## src/rtl/spi_master_param_if.sv

```systemverilog
// SPI master signal bundle: frame request/config inputs, serial pins, status.
// master: the SPI master block; slave: whoever drives requests and the MISO pin.
interface spi_master_param_if #(
  parameter int DATA_W = 8,
  parameter int CS_W   = 4,
  parameter int DIV_W  = 8
);
  logic              start_i;
  logic [DATA_W-1:0] tx_data_i;
  logic [CS_W-1:0]   cs_sel_i;
  logic              cpol_i;
  logic              cpha_i;
  logic              lsb_first_i;
  logic [DIV_W-1:0]  div_i;
  logic              lpbk_i;
  logic              miso_i;
  logic              sclk_o;
  logic              mosi_o;
  logic [CS_W-1:0]   cs_n_o;
  logic              busy_o;
  logic              done_o;
  logic [DATA_W-1:0] rx_data_o;

  modport master (
    input  start_i, tx_data_i, cs_sel_i, cpol_i, cpha_i,
    input  lsb_first_i, div_i, lpbk_i, miso_i,
    output sclk_o, mosi_o, cs_n_o, busy_o, done_o, rx_data_o
  );

  modport slave (
    output start_i, tx_data_i, cs_sel_i, cpol_i, cpha_i,
    output lsb_first_i, div_i, lpbk_i, miso_i,
    input  sclk_o, mosi_o, cs_n_o, busy_o, done_o, rx_data_o
  );
endinterface

```

## src/rtl/spi_master_param.sv

```systemverilog
// Parameterised SPI master: one DATA_W-bit frame per start, modes 0-3, MSB/LSB first.
// Ports: PCLK, PRESETn (async, active low), bus (spi_master_param_if.master):
//   start_i/tx_data_i/cs_sel_i/cpol_i/cpha_i/lsb_first_i/div_i/lpbk_i/miso_i in,
//   sclk_o/mosi_o/cs_n_o/busy_o/done_o/rx_data_o out.
// SPI_LOOPBACK_EN: when defined, a frame started with lpbk_i=1 samples mosi_o.
module spi_master_param #(
  parameter int DATA_W = 8,
  parameter int CS_W   = 4,
  parameter int DIV_W  = 8
) (
  input logic                PCLK,
  input logic                PRESETn,
  spi_master_param_if.master bus
);
  localparam int EW = $clog2(2 * DATA_W);
  localparam int IW = EW - 1;
  localparam logic [EW-1:0] LAST_EDGE = EW'(2 * DATA_W - 1);
  localparam logic [IW-1:0] TOP_BIT   = IW'(DATA_W - 1);

  typedef enum logic [1:0] {
    IDLE         = 2'b00,
    CONFIGURE    = 2'b01,
    TRANSFER     = 2'b11,
    TRANSFER_END = 2'b10
  } state_e;

  state_e state_q, state_d;
  logic [DIV_W-1:0]  cnt_q, cnt_d;
  logic [DIV_W-1:0]  div_q, div_d;
  logic [EW-1:0]     edge_q, edge_d;
  logic [DATA_W-1:0] tx_q, tx_d;
  logic [DATA_W-1:0] rx_sh_q, rx_sh_d;
  logic [DATA_W-1:0] rx_q, rx_d;
  logic [CS_W-1:0]   cs_n_q, cs_n_d;
  logic sclk_q, sclk_d;
  logic mosi_q, mosi_d;
  logic cpha_q, cpha_d;
  logic lsb_q, lsb_d;
  logic lpbk_q, lpbk_d;
  logic done_q, done_d;

  logic          tick;
  logic          lead;
  logic          last;
  logic          rx_in;
  logic [IW-1:0] bit_idx;

  // Bit position within the word for the b-th bit on the wire.
  function automatic logic [IW-1:0] pos(
    input logic          lsb,
    input logic [IW-1:0] b
  );
    return lsb ? b : TOP_BIT - b;
  endfunction

`ifdef SPI_LOOPBACK_EN
  assign rx_in = lpbk_q ? mosi_q : bus.miso_i;
`else
  logic lpbk_unused;
  assign lpbk_unused = lpbk_q;
  assign rx_in       = bus.miso_i;
`endif

  assign tick    = (cnt_q == div_q);
  // Even edge count = next edge is a leading edge.
  assign lead    = ~edge_q[0];
  assign last    = (edge_q == LAST_EDGE);
  assign bit_idx = edge_q[EW-1:1];

  always_ff @(posedge PCLK or negedge PRESETn) begin
    if (!PRESETn) begin
      state_q <= IDLE;
      cnt_q   <= '0;
      div_q   <= '0;
      edge_q  <= '0;
      tx_q    <= '0;
      rx_sh_q <= '0;
      rx_q    <= '0;
      cs_n_q  <= '1;
      sclk_q  <= 1'b0;
      mosi_q  <= 1'b0;
      cpha_q  <= 1'b0;
      lsb_q   <= 1'b0;
      lpbk_q  <= 1'b0;
      done_q  <= 1'b0;
    end else begin
      state_q <= state_d;
      cnt_q   <= cnt_d;
      div_q   <= div_d;
      edge_q  <= edge_d;
      tx_q    <= tx_d;
      rx_sh_q <= rx_sh_d;
      rx_q    <= rx_d;
      cs_n_q  <= cs_n_d;
      sclk_q  <= sclk_d;
      mosi_q  <= mosi_d;
      cpha_q  <= cpha_d;
      lsb_q   <= lsb_d;
      lpbk_q  <= lpbk_d;
      done_q  <= done_d;
    end
  end

  always_comb begin
    state_d = state_q;
    cnt_d   = cnt_q;
    div_d   = div_q;
    edge_d  = edge_q;
    tx_d    = tx_q;
    rx_sh_d = rx_sh_q;
    rx_d    = rx_q;
    cs_n_d  = cs_n_q;
    sclk_d  = sclk_q;
    mosi_d  = mosi_q;
    cpha_d  = cpha_q;
    lsb_d   = lsb_q;
    lpbk_d  = lpbk_q;
    done_d  = 1'b0;
    unique case (state_q)
      IDLE: begin
        if (bus.start_i) begin
          state_d = CONFIGURE;
          tx_d    = bus.tx_data_i;
          div_d   = bus.div_i;
          cpha_d  = bus.cpha_i;
          lsb_d   = bus.lsb_first_i;
          lpbk_d  = bus.lpbk_i;
          cs_n_d  = ~bus.cs_sel_i;
          sclk_d  = bus.cpol_i;
          mosi_d  = bus.lsb_first_i ? bus.tx_data_i[0]
                                    : bus.tx_data_i[DATA_W-1];
          cnt_d   = '0;
          edge_d  = '0;
          rx_sh_d = '0;
        end
      end
      CONFIGURE: begin
        cnt_d = cnt_q + 1'b1;
        if (tick) begin
          cnt_d   = '0;
          state_d = TRANSFER;
        end
      end
      TRANSFER: begin
        cnt_d = cnt_q + 1'b1;
        if (tick) begin
          cnt_d  = '0;
          sclk_d = ~sclk_q;
          edge_d = edge_q + 1'b1;
          // Sample on leading edges for CPHA=0, trailing for CPHA=1.
          if (lead ^ cpha_q) begin
            rx_sh_d[pos(lsb_q, bit_idx)] = rx_in;
          end else if (cpha_q) begin
            mosi_d = tx_q[pos(lsb_q, bit_idx)];
          end else if (!last) begin
            mosi_d = tx_q[pos(lsb_q, bit_idx + 1'b1)];
          end
          if (last) begin
            state_d = TRANSFER_END;
          end
        end
      end
      TRANSFER_END: begin
        cnt_d = cnt_q + 1'b1;
        if (tick) begin
          cnt_d   = '0;
          state_d = IDLE;
          cs_n_d  = '1;
          done_d  = 1'b1;
          rx_d    = rx_sh_q;
        end
      end
      default: state_d = IDLE;
    endcase
  end

  assign bus.sclk_o    = sclk_q;
  assign bus.mosi_o    = mosi_q;
  assign bus.cs_n_o    = cs_n_q;
  assign bus.busy_o    = (state_q != IDLE);
  assign bus.done_o    = done_q;
  assign bus.rx_data_o = rx_q;
endmodule

```

## src/flat_wrapper.sv

```systemverilog
// flat-port wrapper written by rule: the top's interface ports become plain ports
module spi_master_param_flat 
#(
  parameter int DATA_W = 8,
  parameter int CS_W   = 4,
  parameter int DIV_W  = 8
)
  (PCLK, PRESETn, bus_start_i, bus_tx_data_i, bus_cs_sel_i, bus_cpol_i, bus_cpha_i, bus_lsb_first_i, bus_div_i, bus_lpbk_i, bus_miso_i, bus_sclk_o, bus_mosi_o, bus_cs_n_o, bus_busy_o, bus_done_o, bus_rx_data_o);
  spi_master_param_if #(.DATA_W(DATA_W), .CS_W(CS_W), .DIV_W(DIV_W)) bus_i ();
  input logic PCLK;
  input logic PRESETn;
  input wire logic [$bits(bus_i.start_i)-1:0] bus_start_i;
  input wire logic [$bits(bus_i.tx_data_i)-1:0] bus_tx_data_i;
  input wire logic [$bits(bus_i.cs_sel_i)-1:0] bus_cs_sel_i;
  input wire logic [$bits(bus_i.cpol_i)-1:0] bus_cpol_i;
  input wire logic [$bits(bus_i.cpha_i)-1:0] bus_cpha_i;
  input wire logic [$bits(bus_i.lsb_first_i)-1:0] bus_lsb_first_i;
  input wire logic [$bits(bus_i.div_i)-1:0] bus_div_i;
  input wire logic [$bits(bus_i.lpbk_i)-1:0] bus_lpbk_i;
  input wire logic [$bits(bus_i.miso_i)-1:0] bus_miso_i;
  output wire logic [$bits(bus_i.sclk_o)-1:0] bus_sclk_o;
  output wire logic [$bits(bus_i.mosi_o)-1:0] bus_mosi_o;
  output wire logic [$bits(bus_i.cs_n_o)-1:0] bus_cs_n_o;
  output wire logic [$bits(bus_i.busy_o)-1:0] bus_busy_o;
  output wire logic [$bits(bus_i.done_o)-1:0] bus_done_o;
  output wire logic [$bits(bus_i.rx_data_o)-1:0] bus_rx_data_o;
  assign bus_i.start_i = bus_start_i;
  assign bus_i.tx_data_i = bus_tx_data_i;
  assign bus_i.cs_sel_i = bus_cs_sel_i;
  assign bus_i.cpol_i = bus_cpol_i;
  assign bus_i.cpha_i = bus_cpha_i;
  assign bus_i.lsb_first_i = bus_lsb_first_i;
  assign bus_i.div_i = bus_div_i;
  assign bus_i.lpbk_i = bus_lpbk_i;
  assign bus_i.miso_i = bus_miso_i;
  assign bus_sclk_o = bus_i.sclk_o;
  assign bus_mosi_o = bus_i.mosi_o;
  assign bus_cs_n_o = bus_i.cs_n_o;
  assign bus_busy_o = bus_i.busy_o;
  assign bus_done_o = bus_i.done_o;
  assign bus_rx_data_o = bus_i.rx_data_o;
  spi_master_param #(.DATA_W(DATA_W), .CS_W(CS_W), .DIV_W(DIV_W)) u_core (.PCLK(PCLK), .PRESETn(PRESETn), .bus(bus_i));
endmodule
```

## config.mk

```make
export PLATFORM = ihp-sg13g2
export DESIGN_NAME = spi_master_param_flat
export DESIGN_NICKNAME = d
export VERILOG_FILES = /design/src/rtl/spi_master_param_if.sv /design/src/rtl/spi_master_param.sv /design/src/flat_wrapper.sv
export SDC_FILE = /design/constraint.sdc
export NUM_CORES = 1
export LEC_CHECK = 0
export ABC_AREA = 1
export BUFFER_PORTS_ARGS = -buffer_cell sg13g2_buf_1
export CELL_PAD_IN_SITES_DETAIL_PLACEMENT = 1
export CELL_PAD_IN_SITES_GLOBAL_PLACEMENT = 1
export CORE_MARGIN = 20
export CORE_UTILIZATION = 25
export CTS_BUF_LIST = sg13g2_buf_4 sg13g2_buf_8
export CTS_CLUSTER_DIAMETER = 120
export DETAILED_ROUTE_END_ITERATION = 8
export PLACE_DENSITY_LB_ADDON = 0.05
export RECOVER_POWER = 25
export SYNTH_ARGS = -nofsm -noshare
export SYNTH_HDL_FRONTEND = slang
export SYNTH_SLANG_ARGS = --single-unit
```

## constraint.sdc

```tcl
create_clock -name PCLK -period 1.3 [get_ports PCLK]
set_clock_uncertainty 0.1 [all_clocks]
set_input_delay 0.065 -clock PCLK [delete_from_list [all_inputs] [get_ports PCLK]]
set_output_delay 0.065 -clock PCLK [all_outputs]
set_load 0.05 [all_outputs]
```

# --- Word-level counts from Yosys, hierarchy flattened ---
# Index checks and enable logic that the tools add are counted.
totals:
  ff_bits: 55
  inputBits: 28
  output_inout_bits: 16
  elab_cells: 90
classes:
  addsub: 5
  magnitude_cmp: 3
  n_eq_ne: 13
  n_mux: 39
  bitwise: 4
  n_reduce_logical: 13
op_table:
  columns: ["operator", "n"]
  rows:
  - ["2-to-1 mux 8 bit", 4]
  - ["case mux 8 bit (2 select lines)", 2]
  - ["2-to-1 mux 4 bit", 4]
  - ["case mux 4 bit (2 select lines)", 2]
  - ["2-to-1 mux 1 bit", 13]
  - ["2-to-1 mux 2 bit", 5]
  - ["inequality test 2 x 1 -> 1 bit (second input constant)", 5]
  - ["AND reduction 5 bit", 2]
  - ["adder 8 x 1 -> 8 bit (second input constant)", 1]
  - ["bitwise mux 8 bit", 1]
  - ["equality test 8 bit", 1]
  - ["less-than comparator 3 x 4 -> 1 bit (second input constant)", 2]
  - ["case mux 2 bit (4 select lines)", 1]
  - ["binary-select mux 1 bit (select 3 bit)", 2]
  - ["2-to-1 mux 3 bit", 2]
  - ["AND reduction 3 bit", 2]
  - ["nonzero test 2 bit", 3]
  - ["subtractor 3 bit (first input constant)", 2]
  - ["adder 4 x 1 -> 4 bit (second input constant)", 1]
  - ["equality test 2 bit (second input constant)", 2]
  - ["equality test 4 bit (second input constant)", 1]
  - ["inequality test 2 bit (second input constant)", 2]
  - ["NOT 4 bit", 1]
  - ["case mux 1 bit (2 select lines)", 2]
  - ["other kinds (12)", 14]

# --- Logic depth before layout (Yosys ltp) ---
# Gate-level depths: netlist of the first run.
depth:
  word_depth: 10
  depth_mapped: 11
  depth_no_buf: 10

# --- Worst setup path before layout of the first run ---
# OpenSTA, ideal clock, no wires.
synth_timing:
  kind: "reg-to-reg"
  start: "register u_core.state_q[0]"
  end: "register u_core.rx_sh_q[0]"
  setup_ns: 0.117
  t_arrival_ns: 1.130
  t_required_ns: 1.083
  path_slack_ns: -0.047
  stages_incl_launch_ff: 11
  n_path_buf: 1
  synth_period_minus_slack_ns: 1.347
  path_cell_list: "dfrbpq_1 -> nor2_2 -> inv_1 -> nor2_1 -> buf_4 -> inv_4 -> nand2_2 -> nand2_2 -> nor2_2 -> nand2_1 -> nand2_1"
synth_via:
  elab_chain_cells: 3
  elab_cells_between_ends: 8
  cone_classes: "eq/ne: 4; mux: 1; reduce/logical: 3"
synth_rtl:
  columns: ["element", "line", "rtl"]
  rows:
  - ["start: declaration", "spi_master_param.sv:27", "state_e state_q, state_d;"]
  - ["start signal: assignment", "spi_master_param.sv:87", "state_q <= state_d;"]
  - ["equality test 2 bit or logical NOT 2 bit (tied branches)", "spi_master_param.sv:119", "unique case (state_q)"]
  - ["inequality test 2 x 1 -> 1 bit (no line), or another cell as far along", null, null]
  - ["AND reduction 4 bit (no line)", null, null]
  - ["end signal: assignment", "spi_master_param.sv:92", "rx_sh_q <= rx_sh_d;"]
  - ["end: declaration", "spi_master_param.sv:32", "logic [DATA_W-1:0] rx_sh_q, rx_sh_d;"]
# Parallel ways exist; a longest one is shown, timed or not.
# A chain may end at the register's enable or synchronous reset.

# --- Worst setup path in the final report of the first run ---
layout_timing:
  start: "register u_core.cnt_q[2]"
  end: "register u_core.rx_sh_q[2]"
layout_via:
  elab_chain_cells: 3
layout_rtl:
  columns: ["element", "line", "rtl"]
  rows:
  - ["start: declaration", "spi_master_param.sv:28", "logic [DIV_W-1:0] cnt_q, cnt_d;"]
  - ["start signal: assignment", "spi_master_param.sv:88", "cnt_q <= cnt_d;"]
  - ["equality test 8 bit", "spi_master_param.sv:64", "assign tick = (cnt_q == div_q);"]
  - ["inequality test 2 x 1 -> 1 bit (no line)", null, null]
  - ["AND reduction 4 bit (no line)", null, null]
# Every way passes these cells.

==> results_dict.tcl, run 1 <==
set metrics [dict create \
    clkLatencyLatePin_ns 0.18 \
    finalPower_w 0.00458 \
    status "finished clean" \
    n_antenna_cell 0 \
    wl_per_cell_um 23.6 \
    max_stage_delay_ns 0.19 \
    synth_fp_nets 337 \
    dp_hpwl_um 8310 \
    final_cell_mix "101 x buf_1, 47 x dfrbpq_1, 45 x nand2_1, 39 x nor2_1, 33 x inv_1" \
    start_kind "register" \
    fin_crit_sh_pct 99.0 \
    crit_required_ns 1.26 \
    avgViaCountPerCell 5.21 \
    clockBufferDepth 2 \
    cap_violations 0 \
    hold_path_class "in -> async" \
    finalHoldViolations 0 \
    start_util_pct 26.0 \
    grt_pass1_vias 2646 \
    tns_ns 0 \
    swShare_pct 23.0 \
    yosysSeqAreaShare_pct 54.2 \
    fillers 1386 \
    pre_cts_slack_ns -0.117 \
    busiest_layer "Metal2" \
    place_area_um2 5730 \
    drc 0 \
    path_cells "xnor2_1 -> nand2_1 -> nor3_2 -> nand3_1 -> nand2_2 -> nand2_2 -> nor2_2 -> buf_8 -> nand2_1 -> nand2_1" \
    critPathKind "reg -> reg" \
    final_common_cell "buf_1" \
    finalNetCount 477 \
    first_pass_iters 2 \
    stdcell_area_um2 6560 \
    io_pins 44 \
    area_delta_synth_final_pct 31.8 \
    dieHeight_um 181 \
    grt_use_metal2_pct 9.70 \
    power.leakage_nw 788 \
    grt_util_metal3_pct 8.15 \
    n_tap_cell 0 \
    netlist_area_um2 4980 \
    place.gp.congestion 0.508 \
    grt.overflow.total 0 \
    tightest_slew_ns 0.239 \
    coreArea_um2 19100 \
    finalMaxSlewViolations 0 \
    grt_pass1_wl_um 16500 \
    seq_power_share_pct 58.7 \
    irDropWorstVdd_mv 5.14 \
    clkPwrFrac_pct 20.3 \
    vias 2334 \
    antenna_found_initial 0 \
    rsz0062_at_grt "yes" \
    cts.sinks 55 \
    relSlewSlack_pct 90.5 \
    path_clk_slew_ns 0.03 \
    synth_cells 309 \
    cp_slowest_cell "dfrbpq_2" \
    drt-total-wl_um 10600 \
    power.density_nw_per_um2 699 \
    setup_viol 0 \
    max_freq_mhz 777 \
    htreeDepth 3 \
    dieArea_um2 32800 \
    cts_root_buf "buf_8" \
    cp.arrival_ns 1.25 \
    comb_power_share_pct 21.0 \
    holdWs_ns 0.122 \
    ys_warn_count 1 \
    cp_max_fo 8 \
    synth-seq-cells 55 \
    use_metal4_pct 0 \
    drtIter0Drc 30 \
    period_needed_ns 1.29 \
    die_x_um 181 \
    cp_top_family "simple AND/OR/NAND/NOR gates" \
    cpMostUsedCell "nand2_1" \
    fanout_violations 0 \
    synth_area_per_cell_um2 16.1 \
    numCtsBuffers 9 \
    ant_nets 0 \
    rows 36 \
    cp.buffers_inverters 1 \
    grt_max_degree 9 \
    numPortBuffers 42 \
    drive_gt1_share_pct 14.5 \
    timing.final.ws_setup_ns 0.0132 \
    grt_usage_pct 4.43 \
    worstSetupEndpointType "register" \
    intPower_w 0.00353 \
    cts_tree "done" \
    yosysUniqueCellTypes 24 \
    p_sw_w 0.00105 \
]
## state kept, by name (all words and copies together) (netlist names), 2 cells and up
register / count
u_core.rx_sh_q: 8
u_core.edge_q: 4
u_core.tx_q: 8
u_core.cnt_q: 8
u_core.bus.rx_data_o: 8
u_core.div_q: 8
u_core.bus.cs_n_o: 4
u_core.state_q: 2
## cells by family after synthesis
group | share of synthesized area [%]
buffers and inverters | 5.22
AO/OA/AOI/OAI | 6.42
flip-flops | 54.2
AND/OR/NAND/NOR | 22.8
multiplexers | 7.29
XOR/XNOR | 4.08
## area by class of cell
| class | count | area [um^2] | share of cell area, % |
|---|---|---|---|
| multi-input cells | 212 | 2120 | 32.4 |
| clock buffers | 9 | 212 | 3.24 |
| repair buffers | 136 | 1310 | 19.9 |
| flip-flops and latches | 55 | 2710 | 41.3 |
| clock inverters | 1 | 5.44 | 0.0830 |
| inverters | 35 | 200 | 3.04 |
## cells in the mapped netlist (all sizes together)
library cell	number	area (um^2)
a21o	1	12.7
a21oi	10	90.7
a221oi	1	14.5
a22oi	1	10.8
and2	3	27.2
buf	7	63.5
dfrbpq	55	2690
inv	35	196
mux2	20	363
nand2	62	461
nand2b	1	9.07
nand3	11	99.8
nor2	48	359
nor2b	6	54.4
nor3	13	125
o21ai	21	191
xnor2	9	131
xor2	5	72.6
## timing repair
action	4_1_cts	5_1_grt
hold endpoints to repair	23	0
setup buffers	3	9
setup endpoints to repair	20	33
cloned	0	0
hold buffers	23	0
pin swaps	2	11
gates resized for setup	7	35
## power by group through the flow
stage | registers, W | logic, W | clock network [W]
after floorplan | 0.00273 | 0.000511 | 0
after global placement | 0.00270 | 0.000865 | 0
after detailed placement | 0.00270 | 0.000861 | 0
after CTS | 0.00268 | 0.000921 | 0.000981
after global routing | 0.00271 | 0.00109 | 0.00104
final | 0.00269 | 0.000964 | 0.000930
## worst paths after layout
| kind | end | cells past startpoint | slack, ns | start |
|---|---|---|---|---|
| hold / removal | u_core.bus.rx_data_o[1] | 1 | 0.12 | PRESETn |
| min in group PCLK | u_core.rx_sh_q[7] | 6 | 0.13 | bus_miso_i |
| setup reg to reg | u_core.rx_sh_q[2] | 10 | 0.01 | u_core.cnt_q[2] |
| setup / recovery | u_core.rx_sh_q[2] | 10 | 0.01 | u_core.cnt_q[2] |
| max in group asynchronous | u_core.cnt_q[5] | 3 | 0.47 | PRESETn |
| hold reg to reg | u_core.rx_sh_q[4] | 2 | 0.19 | u_core.rx_sh_q[4] |
## per-layer routing
layer / wire length [um] / up-vias
Metal5: 0 / -
Metal4: 0 / 0
Metal3: 5400 / 0
Metal2: 5180 / 1021
Metal1: - / 1313
## stage by stage
step | util, % | std cells
floorplan | - | 309
finish | 34.3 | 448
CTS | 33.4 | 440
global placement | 29.9 | 404
detailed placement | 29.9 | 404
global route | 34.3 | 448
No activity file was read; power rests on OpenSTA's default activity.
==> inputs of run 2 (changes only) <==
CORE_MARGIN = unset   (was 20)
==> run 2 against run 1 <==
Flip-flop and latch count did not move. Highest routed layer is now Metal4. Largest cell class unchanged. Setup slack got worse by 0.012 ns. Final area fell by 0.22%. Die area decreased by 5.4%.
==> results_dict.tcl, run 2 (synthesis gave the netlist of run 1 again) <==
set metrics [dict create \
    status "finished clean" \
    worstSetupEndpointType "register" \
    dp_hpwl_um 8160 \
    numPortBuffers 42 \
    drive_gt1_share_pct 13.7 \
    final_common_cell "buf_1" \
    cp_max_fo 4 \
    wl_metal3_um 5350 \
    finalHoldViolations 0 \
    drtIter0Drc 35 \
    grt_pass1_vias 2694 \
    vias 2332 \
    drc 0 \
    fanout_violations 0 \
    cts.sinks 55 \
    start_util_pct 26.0 \
    r2r_cells 10 \
    cpMostUsedCell "nand2_1" \
    clkLatencyLatePin_ns 0.18 \
    timing.final.ws_setup_ns 0.00150 \
    critPathKind "reg -> reg" \
    fin_crit_sh_pct 99.9 \
    avgViaCountPerCell 5.23 \
    tns_ns 0 \
    dieArea_um2 31000 \
    io_pins 44 \
    irDropWorstVdd_mv 11.8 \
    numCtsBuffers 9 \
    place.gp.congestion 0.492 \
    n_antenna_cell 0 \
    antenna_found_initial 0 \
    drt-total-wl_um 10500 \
    setup_viol 0 \
    grt_usage_pct 4.87 \
    coreArea_um2 19100 \
    cts_root_buf "buf_8" \
    finalPower_w 0.00456 \
    cts_tree "done" \
    tightest_slew_ns 0.249 \
    max_freq_mhz 770 \
    power.leakage_nw 788 \
    period_needed_ns 1.30 \
    reg2reg_to "u_core.bus.mosi_o" \
    clockBufferDepth 2 \
    dieHeight_um 176 \
    relSlewSlack_pct 90.1 \
    wl_per_cell_um 23.5 \
    grt_pass1_wl_um 17000 \
    area_delta_synth_final_pct 31.5 \
    rows 36 \
    finalNetCount 475 \
    rsz0062_at_grt "yes" \
    cp.buffers_inverters 2 \
    utilization_pct 34.2 \
    crit_required_ns 1.26 \
    wl_metal4_um 32 \
    finalMaxSlewViolations 0 \
    stdcell_area_um2 6540 \
    htreeDepth 3 \
    first_pass_iters 4 \
    drt-metal2-wl_um 5080 \
    power.density_nw_per_um2 697 \
    r2r_setup_slack_ns 0.001 \
    place_area_um2 5740 \
    grt_max_degree 9 \
    ant_nets 0 \
    fillers 1382 \
    n_tap_cell 0 \
    timing.rr.start "u_core.div_q[5]" \
    path_cells "xnor2_1 -> nand2_1 -> nor3_2 -> nand3_1 -> nand2_2 -> buf_1 -> buf_8 -> nand2_1 -> nor2_1 -> a21oi_1" \
    pre_cts_slack_ns -0.133 \
    start_kind "register" \
    die_x_um 176 \
    cp_slowest_cell "dfrbpq_2" \
    hold_path_class "in -> async" \
    cap_violations 0 \
    cp.arrival_ns 1.26 \
    max_stage_delay_ns 0.19 \
    final_cell_mix "97 x buf_1, 50 x dfrbpq_1, 43 x nand2_1, 42 x nor2_1, 33 x inv_1" \
    path_clk_slew_ns 0.03 \
    cp_top_family "simple AND/OR/NAND/NOR gates" \
    grt.overflow.total 0 \
]
run 2: cell types whose count changed in the layout (fill, tap and decap cells not counted), moves of 2 or more:
cell,before,now
buf_1,101,97
dfrbpq_1,47,50
dfrbpq_2,8,5
nor2_1,39,42
nor2_2,9,6
nand2_1,45,43
nand2_2,17,19
run 2: power by group:
group          total (W)  internal [W]  switching [W]
Sequential       0.00268       0.00258       0.000101
Combinational   0.000937      0.000419       0.000518
Clock           0.000940      0.000513       0.000427
Total            0.00456       0.00351        0.00105
run 2: what timing repair did:
action / CTS / global route
resized for setup: 4 / 30
gates cloned: 0 / 0
pin swaps: 6 / 17
setup buffers: 7 / 9
hold buffers: 23 / 0
setup endpoints to repair: 21 / 33
hold endpoints to repair: 23 / 0
run 2: worst max path at each step:
stage	startpoint	depth (start not counted)	to	slack (ns)
finish	u_core.div_q[5]	10	u_core.bus.mosi_o	0.001
CTS	u_core.cnt_q[2]	9	u_core.rx_sh_q[4]	-0.02
detailed placement	u_core.cnt_q[2]	8	u_core.bus.rx_data_o[4]	-0.13
global placement	u_core.cnt_q[2]	8	u_core.bus.rx_data_o[4]	-0.14
global route	u_core.div_q[2]	9	u_core.rx_sh_q[6]	-0.14
floorplan	u_core.state_q[0]	10	u_core.rx_sh_q[0]	0.02
run 2: area by class of cell:
class / count / area [um^2] / area share [%]
flip-flops and latches: 55 / 2700 / 41.3
multi-input cells: 212 / 2110 / 32.3
repair buffers: 134 / 1310 / 20.0
clock buffers: 9 / 212 / 3.24
inverters: 35 / 200 / 3.05
clock inverters: 1 / 5.44 / 0.0832
run 2: stage by stage:
stage          hold WS, ns  instances
4_1_cts             0.0974        438
6_report             0.126        446
2_1_floorplan       0.0620        309
5_1_grt              0.151        446
3_5_place_dp         0.133        398
3_3_place_gp         0.128        398
run 2: routing by layer:
layer	track usage (%)	up-vias	part of all wire, %
Metal4	0	0	0.31
Metal2	10.5	1019	49
Metal3	9.05	4	51
Metal5	0	-	0
Metal1	-	1309	-
==> inputs of run 3 (changes only) <==
CORE_UTILIZATION = 23   (was 25)
==> run 3 against run 2 <==
Worst hold slack worse by 0.11 ns. Global-route usage down 0.19 points. Sequential power about the same. Flip-flop and latch count did not move. Highest routed layer unchanged. Wire length is 5.4% higher. Via count increased by 0.90%. Clock power up 0.7%. Register-to-register slack hardly changed.
==> results_dict.tcl, run 3 (synthesis gave the netlist of run 1 again) <==
set metrics [dict create \
    clockBufferDepth 2 \
    period_needed_ns 1.29 \
    dp_hpwl_um 8560 \
    grt_pass1_wl_um 17500 \
    start_kind "register" \
    coreArea_um2 21000 \
    cts_tree "done" \
    place.gp.congestion 0.477 \
    place_area_um2 5840 \
    clkLatencyLatePin_ns 0.18 \
    first_pass_iters 4 \
    drtIter0Drc 90 \
    rsz0062_at_grt "yes" \
    path_cells "xnor2_1 -> nand2_1 -> nor3_2 -> nand3_1 -> nand2_2 -> buf_2 -> nand3_1 -> a22oi_1" \
    drc 0 \
    cp.arrival_ns 1.23 \
    area_delta_synth_final_pct 32.2 \
    finalHoldViolations 0 \
    htreeDepth 3 \
    numPortBuffers 42 \
    dieArea_um2 33200 \
    fin_crit_sh_pct 99.0 \
    dieHeight_um 182 \
    final_cell_mix "93 x buf_1, 50 x nand2_1, 49 x dfrbpq_1, 39 x nor2_1, 33 x inv_1" \
    avgViaCountPerCell 5.25 \
    drt-total-wl_um 11000 \
    crit_required_ns 1.25 \
    worstSetupEndpointType "register" \
    setup_viol 0 \
    grt.overflow.total 0 \
    tightest_slew_ns 0.241 \
    n_tap_cell 0 \
    drive_gt1_share_pct 14.7 \
    hold_path_class "in -> reg" \
    path_clk_slew_ns 0.03 \
    power.density_nw_per_um2 705 \
    relSlewSlack_pct 90.4 \
    io_pins 44 \
    utilization_pct 31.3 \
    status "finished clean" \
    finalMaxSlewViolations 0 \
    rows 38 \
    max_freq_mhz 777 \
    vias 2353 \
    critPathKind "reg -> reg" \
    holdWs_ns 0.0165 \
    grt_usage_pct 4.68 \
    stdcell_area_um2 6580 \
    die_x_um 182 \
    fanout_violations 0 \
    final_common_cell "buf_1" \
    grt_pass1_vias 2740 \
    n_antenna_cell 0 \
    cts_root_buf "buf_8" \
    cap_violations 0 \
    cp_max_fo 4 \
    power.leakage_nw 903 \
    cp_slowest_cell "dfrbpq_2" \
    cts.sinks 55 \
    cpMostUsedCell "nand3_1" \
    numCtsBuffers 9 \
    max_stage_delay_ns 0.19 \
    finalNetCount 477 \
    irDropWorstVdd_mv 3.99 \
    wl_per_cell_um 24.6 \
    start_util_pct 23.7 \
    grt_max_degree 9 \
    ant_nets 0 \
    antenna_found_initial 0 \
]
==> run 3: power by group <==
part           switching (W)  internal, W
clock               0.000433     0.000513
sequential         0.0000933      0.00258
combinational       0.000551     0.000461
total                0.00108      0.00356
==> run 3: final cells by class <==
cell class | instances | area [um^2]
inverter | 35 | 200
fill | 1534 | 14500
timing repair buffer | 136 | 1350
multi-input combinational | 212 | 2100
clock buffer | 9 | 212
sequential | 55 | 2710
clock inverter | 1 | 5.44
==> run 3: stage by stage <==
step                      cells  worst slack [ns]  total power (W)  setup TNS (ns)
after floorplan             309            0.0184          0.00324               0
final                       448            0.0131          0.00464               0
after detailed placement    410           -0.0460          0.00361          -0.349
after CTS                   445           -0.0133          0.00465         -0.0209
after global routing        448            -0.134          0.00490           -2.50
after global placement      410           0.00622          0.00360               0
==> run 3: routing by layer <==
layer	routed length, um	share of wire (%)	track usage, %	up-vias
Metal4	55	0.50	0	0
Metal2	6100	55	11.4	1034
Metal1	-	-	-	1313
Metal3	4890	44	7.70	6
Metal5	0	0	0	-
==> run 3: worst paths after layout <==
path,end,slack [ns],start,cells after the start
max,u_core.edge_q[3],0.01,u_core.cnt_q[5],8
min reg2reg,u_core.bus.cs_n_o[2],0.19,u_core.bus.cs_n_o[2],2
min,u_core.lsb_q,0.02,bus_lsb_first_i,3
min in group asynchronous,u_core.edge_q[2],0.13,PRESETn,1
max in group asynchronous,u_core.rx_sh_q[7],0.39,PRESETn,3
max reg2reg,u_core.edge_q[3],0.01,u_core.cnt_q[5],8
==> run 3: repair_timing <==
action | CTS | global route
setup buffers | 3 | 3
endpoints found under the hold margin | 22 | 0
setup endpoints to repair | 19 | 29
hold buffers | 22 | 0
pin swaps | 5 | 10
gates resized for setup | 6 | 26
==> run 3: worst max-delay path: cells and delay by family (launching register included) <==
kind,cells,cell delay [ns]
AOI/OAI and AO/OA,1,0.10
DFF,1,0.19
and+or+nand+nor,5,0.57
xor gates and xnor gates,1,0.09
buffers and inverters,1,0.10
